`src/rtl/coherence_bus_arbiter.sv`:
```
// Two-cache snooping bus arbiter: round-robin grant, one-cycle snoop, dirty
// cache-to-cache supply with RAM update, and block lock while cctrans is held.
module coherence_bus_arbiter (
    input  logic             CLK,
    input  logic             RST,
    input  logic [1:0]       cctrans,
    input  logic [1:0]       dREN,
    input  logic [1:0]       dWEN,
    input  logic [1:0][31:0] daddr,
    input  logic [1:0][31:0] dstore,
    input  logic [1:0]       ccwrite,
    input  logic [1:0]       ccdirty,
    output logic [1:0]       dwait,
    output logic [1:0][31:0] dload,
    output logic [1:0]       ccwait,
    output logic [1:0]       ccinv,
    output logic [1:0][31:0] ccsnoopaddr,
    output logic             ramREN,
    output logic             ramWEN,
    output logic [31:0]      ramaddr,
    output logic [31:0]      ramstore,
    input  logic [31:0]      ramload,
    input  logic             ramready
);

    typedef enum logic [2:0] {IDLE, SNOOP, SUPPLY, MEM, DONE} state_t;

    state_t state_q;
    logic   owner_q;
    logic   last_grant_q;

    logic [1:0] valid;
    logic       grant;
    logic       peer;

    assign valid = cctrans & (dREN | dWEN);
    assign peer  = ~owner_q;

    // A tie goes to the cache that was not served last.
    always_comb begin
        grant = valid[1];
        if (valid == 2'b11) begin
            grant = ~last_grant_q;
        end
    end

    always_ff @(posedge CLK) begin
        if (RST) begin
            state_q      <= IDLE;
            owner_q      <= 1'b0;
            last_grant_q <= 1'b1;
        end else begin
            case (state_q)
                IDLE: begin
                    if (|valid) begin
                        owner_q <= grant;
                        state_q <= dWEN[grant] ? MEM : SNOOP;
                    end
                end
                SNOOP: begin
                    state_q <= ccdirty[peer] ? SUPPLY : MEM;
                end
                SUPPLY, MEM: begin
                    if (ramready) begin
                        state_q <= DONE;
                    end
                end
                DONE: begin
                    // Lock held: next word skips arbitration; no strobe means wait here.
                    if (cctrans[owner_q]) begin
                        if (dWEN[owner_q]) begin
                            state_q <= MEM;
                        end else if (dREN[owner_q]) begin
                            state_q <= SNOOP;
                        end
                    end else begin
                        last_grant_q <= owner_q;
                        state_q      <= IDLE;
                    end
                end
                default: begin
                    state_q <= IDLE;
                end
            endcase
        end
    end

    always_comb begin
        dwait       = '1;
        dload       = '0;
        ccwait      = '0;
        ccinv       = '0;
        ccsnoopaddr = '0;
        ramREN      = 1'b0;
        ramWEN      = 1'b0;
        ramaddr     = '0;
        ramstore    = '0;
        if (!RST) begin
            case (state_q)
                SNOOP: begin
                    ccwait[peer]      = 1'b1;
                    ccinv[peer]       = ccwrite[owner_q];
                    ccsnoopaddr[peer] = daddr[owner_q];
                end
                SUPPLY: begin
                    // Snooped cache keeps the address so it can drive its dirty word.
                    ccwait[peer]      = 1'b1;
                    ccinv[peer]       = ccwrite[owner_q];
                    ccsnoopaddr[peer] = daddr[owner_q];
                    ramWEN            = 1'b1;
                    ramaddr           = daddr[owner_q];
                    ramstore          = dstore[peer];
                    dload[owner_q]    = dstore[peer];
                    dwait[owner_q]    = ~ramready;
                end
                MEM: begin
                    ramREN         = dREN[owner_q] & ~dWEN[owner_q];
                    ramWEN         = dWEN[owner_q];
                    ramaddr        = daddr[owner_q];
                    ramstore       = dstore[owner_q];
                    dload[owner_q] = ramload;
                    dwait[owner_q] = ~ramready;
                end
                default: begin
                end
            endcase
        end
    end

endmodule

```
`config.mk`:
```
export PLATFORM = asap7
export DESIGN_NAME = coherence_bus_arbiter
export DESIGN_NICKNAME = d
export VERILOG_FILES = /design/src/rtl/coherence_bus_arbiter.sv
export SDC_FILE = /design/constraint.sdc
export NUM_CORES = 1
export LEC_CHECK = 0
export BUFFER_PORTS_ARGS = -buffer_cell BUFx2_ASAP7_75t_R
export CAP_MARGIN = 25
export CELL_PAD_IN_SITES_DETAIL_PLACEMENT = 0
export CELL_PAD_IN_SITES_GLOBAL_PLACEMENT = 1
export CORE_ASPECT_RATIO = 1.75
export CORE_MARGIN = 1
export CORE_UTILIZATION = 27
export CORNER = TC
export CTS_BUF_LIST = BUFx2_ASAP7_75t_R
export DETAILED_ROUTE_END_ITERATION = 8
export PLACE_DENSITY = 0.9
export SKIP_CTS_REPAIR_TIMING = 1
export SLEW_MARGIN = 10
export SYNTH_ARGS = -nofsm -noshare
export SYNTH_HDL_FRONTEND = slang
export SYNTH_SLANG_ARGS = --single-unit
```
`constraint.sdc`:
```
# times in ps, capacitances in fF
create_clock -name CLK -period 330 [get_ports CLK]
set_input_delay 49.5 -clock CLK [delete_from_list [all_inputs] [get_ports CLK]]
set_output_delay 49.5 -clock CLK [all_outputs]
set_load 1 [all_outputs]
```
# Yosys cells after proc, flatten, opt, wreduce, memory -nomap -nowiden
# Index checks and enable logic that the tools add are counted.
dict set report totals {
  reg_bits 5
  elab_cells 92
  input_bits 173
  output_inout_bits 200
}
dict set report op_classes {
  bitwise 14
  mux 53
  n_lt_le_gt_ge 5
  n_reduce_logical 9
  eq_ne 8
}
# cell n
set op_table {}
lappend op_table {{two-way mux 32 bit} 11}
lappend op_table {{bitwise AND 64 bit} 3}
lappend op_table {{two-way mux 64 bit} 3}
lappend op_table {{case mux 64 bit (2 select lines)} 1}
lappend op_table {{demux 32 bit (select 1 bit)} 2}
lappend op_table {{case mux 32 bit (2 select lines)} 1}
lappend op_table {{two-way mux 1 bit} 19}
lappend op_table {{two-way mux 3 bit} 5}
lappend op_table {{two-way mux 2 bit} 7}
lappend op_table {{case mux 3 bit (4 select lines)} 1}
lappend op_table {{== test 3 x 2 -> 1 bit (second input constant)} 2}
lappend op_table {{< comparator 1 x 2 -> 1 bit (second input constant)} 3}
lappend op_table {{OR reduction 2 bit} 3}
lappend op_table {{NOT 1 bit} 5}
lappend op_table {{bitwise AND 2 bit} 2}
lappend op_table {{inequality test 4 bit (second input constant)} 1}
lappend op_table {{bitwise OR 2 bit} 2}
lappend op_table {{AND reduction 2 bit} 2}
lappend op_table {{== test 3 x 1 -> 1 bit (second input constant)} 1}
lappend op_table {{== test 3 bit (second input constant)} 1}
lappend op_table {{logical NOT 3 bit} 1}
lappend op_table {{AND reduction 3 bit} 1}
lappend op_table {{demux 1 bit (select 1 bit)} 2}
lappend op_table {{== test 2 bit (second input constant)} 1}
lappend op_table {{other kinds (7)} 9}

# Depth between registers and ports, before layout
dict set report depth {
  word_depth 9
  mapped_depth 7
  mapped_depth_nobuf 5
}

# Worst setup path before layout
# Ideal clock, no wire load.
dict set report synth_timing {
  path_type {register -> output}
  from {register state_q[1]}
  to {output port dload[23] (netlist name)}
  n_path_buf 1
  t_required_ps 280.5
  stages_incl_launch_ff 7
  slack_ps 65.8
  arrival_time_ps 214.7
  cell_sequence {DFFHQNx1 > INVx3 > AND3x1 > BUFx6f > AND2x2 > AO21x1 > AND2x4}
}
# item line
set synth_rtl {}
lappend synth_rtl {{from (decl)} 28} ;# state_t state_q;
lappend synth_rtl {{from (signal assigned)} 57} ;# state_q <= dWEN[grant] ? MEM : SNOOP;
lappend synth_rtl {{from (signal assigned)} 61} ;# state_q <= ccdirty[peer] ? SUPPLY : MEM;
lappend synth_rtl {{to (decl)} 14} ;# output logic [1:0][31:0] dload,

# Final worst setup path
dict set report layout_timing {
  from {register state_q[0]}
  to {output port ramstore[24]}
}
dict set report layout_between {
  elab_chain_len 3
  elab_cells_between_ends 4
  classes_between {eq/ne: 2; mux: 2}
}
# item line
set layout_lines {}
lappend layout_lines {{== test 3 x 2 -> 1 bit} 99} ;# case (state_q)
lappend layout_lines {{case mux 32 bit (2 select lines) *} 99}
lappend layout_lines {{two-way mux 32 bit *} 98} ;# if (!RST) begin
lappend layout_lines {{to (decl)} 21} ;# output logic [31:0] ramstore,
# Mark *: on every way between the ends. The rest lies on a longest branch, timed or not.

==> results.cfg <==
[die]
top_level_ports = 373
rows = 67
die_area_sq_um = 254
core-area_sq_um = 189
die_width_um = 12.5
die_y_um = 20.4
start_util = 0.276

[clocking]
htreeDepth = 1
cts.clk_slew.worst_paths_ps = 13
cts_buffer_depth = 2
cts_tree = built
insertion_delay_ps = 36
cts_buffers = 3
cts_sinks = 5
cts_root_buffer = BUFx2

[timing]
fin_crit_ps = 328
fin_skew_ps = 1.65
min_period_over_period = 0.994
tightest_slew_ps = 72.7
hold_violations = 0
holdWs_ps = 34.5
setup-tns-final_ps = 0
fmax_mhz = 3050
finalMaxSlewViolations = 0
setup_violations = 0
rsz0062_at_grt = true
slew-limit-headroom = 0.773

[synth]
syn_inst = 533
syn_nets = 706
yosysWarnings = 1
synth_seq_cells = 5
synth_cell_type_count = 30
syn_area_sq_um = 52.0
ys_seq_area_frac = 0.0280
synth_area_per_cell_sq_um = 0.0976

[placed_design]
gp_congestion = 0.589
hpwl_um = 1750
placed_area_sq_um = 80.2
port_buffers = 372
dpl.cell_count = 1010

[cells_and_area]
area_growth_pct = 58.0
num-fill-cells = 1015
drive_above_1_share = 0.807
mostFrequentLayoutCell = BUFx2
multiInputGateArea_sq_um = 45.4
layout_common_cells = BUFx2 (375), AND2x2 (245), AO21x1 (138)
final_cells = 1023
nets = 1063
final_cell_area_sq_um = 82.2
num_antenna_cells = 0
ff_latch_area_sq_um = 1.52

[critical_path]
critPathMostFrequentCell = AND2x2
arrival_ps = 279
regToRegStartpoint = owner_q$_SDFFE_PP0P_
endpoint_kind = output port
cp_slowest_cell = DFFHQNx2
reg2regPathDepth = 6
r2r_slack_ps = 63
r2r-end = state_q[0]$_SDFFE_PP0P_
crit_chain = BUFx6f > XNOR2x1 > BUFx10 > AND2x2 > AO21x1 > AND2x2 > BUFx2
max_stage_delay_ps = 67
crit_start = state_q[0]$_SDFFE_PP0P_
crit_required_ps = 281
worst-setup-path-type = reg -> out
critPathMaxFanout = 32
start_kind = register

[worst_hold_path]
min_from = RST
hold_class = in -> reg
hold_path_depth = 2
worst_hold_path.endpoint = owner_q$_SDFFE_PP0P_

[route]
vias_per_cell = 5.82
drtIter0Drc = 69
drt-wirelength-per-cell_um = 2.04
ant_nets = 0
drt-total-wl_um = 2090
first_pass_iters = 4
vias = 5951
route.detailed.drc = 0

[outcome]
outcome = finished, final reports clean

[run]
cap_violations = 0

[pwr]
cellLeakagePower_nw = 102
total_power_w = 0.000585
power_per_cell_area_nw_per_um2 = 7120
ir_worst_vdd_v = 0.00306

[global_route]
grt_pass1_vias = 5817
grt_pass1_wl_um = 2990
grt_max_degree = 65
grt.overflow.total = 0
grtUsageTotal = 0.0919
-- flip-flops by register name (all words and copies together) (netlist names) --
register	flops
owner_q	1
last_grant_q	1
state_q	3
-- logic make-up (layout without fill, tap and decap cells) --
kind of cell | Yosys count | after routing | share of synthesized area
flops | 5 | 5 | 0.0280
compound gates | 151 | 151 | 0.264
xor+xnor | 3 | 3 | 0.00981
buf+inv | 53 | 409 | 0.103
simple gates | 321 | 321 | 0.595
-- through the flow --
| step | setup slack (ps) | utilization |
|---|---|---|
| 2_1_floorplan | 65.8 | - |
| 3_3_place_gp | 30.0 | 0.426 |
| 3_5_place_dp | 26.7 | 0.426 |
| 4_1_cts | -13.4 | 0.427 |
| 5_1_grt | -8.90 | 0.436 |
| 6_report | 1.96 | 0.436 |
-- report_power, final --
| group | internal, W | total (W) | switching (W) |
|---|---|---|---|
| logic | 0.000302 | 0.000531 | 0.000229 |
| registers | 0.0000262 | 0.0000338 | 0.00000753 |
| clock network | 0.0000121 | 0.0000197 | 0.00000761 |
| total | 0.000340 | 0.000585 | 0.000245 |
-- synthesized netlist by cell type (all sizes together) --
| master | number | area [sq um] |
|---|---|---|
| BUF | 46 | 4.99 |
| XNOR2 | 1 | 0.175 |
| AOI211 | 1 | 0.175 |
| AO21 | 138 | 12.1 |
| AND3 | 7 | 0.642 |
| NAND2 | 5 | 0.437 |
| INV | 7 | 0.379 |
| AO32 | 1 | 0.117 |
| OR3 | 4 | 0.350 |
| DFFHQN | 5 | 1.46 |
| OR2 | 2 | 0.175 |
| OA211 | 1 | 0.117 |
| NOR2 | 5 | 0.437 |
| XOR2 | 2 | 0.335 |
| OAI21 | 4 | 0.467 |
| AOI221 | 1 | 0.204 |
| OAI22 | 1 | 0.146 |
| AOI21 | 1 | 0.117 |
| AND4 | 2 | 0.233 |
| OA21 | 3 | 0.306 |
| AND2 | 296 | 28.7 |
-- layout make-up --
cell class	count	area share
inverter	7	0.00461
sequential	5	0.0185
timing repair buffer	398	0.373
tap	134	0.0476
multi-input combinational	475	0.552
clock buffer	4	0.00355
-- worst max path at each step --
stage | endpoint | depth (start not counted)
2_1_floorplan | dload[23] | 6
3_3_place_gp | dload[26] | 7
3_5_place_dp | dload[24] | 7
4_1_cts | dload[24] | 7
5_1_grt | ramstore[23] | 7
6_report | ramstore[24] | 7
-- per-layer routing --
layer / global-route usage / vias to the layer above / wire (um)
M7: 0 / - / 0
M6: 0 / 0 / 0
M5: 0.0447 / 0 / 183
M4: 0.0619 / 171 / 335
M3: 0.187 / 509 / 942
M2: 0.157 / 2844 / 625
M1: - / 2427 / -
-- worst max-delay path: cells and delay by family (launching register included) --
kind	cells	cell delay, ps
AOI/OAI and AO/OA	1	21
xor gates and xnor gates	1	21
buffers and inverters	3	77
DFF	1	67
and+or+nand+nor	2	47
(Power assumes the default switching activity.)
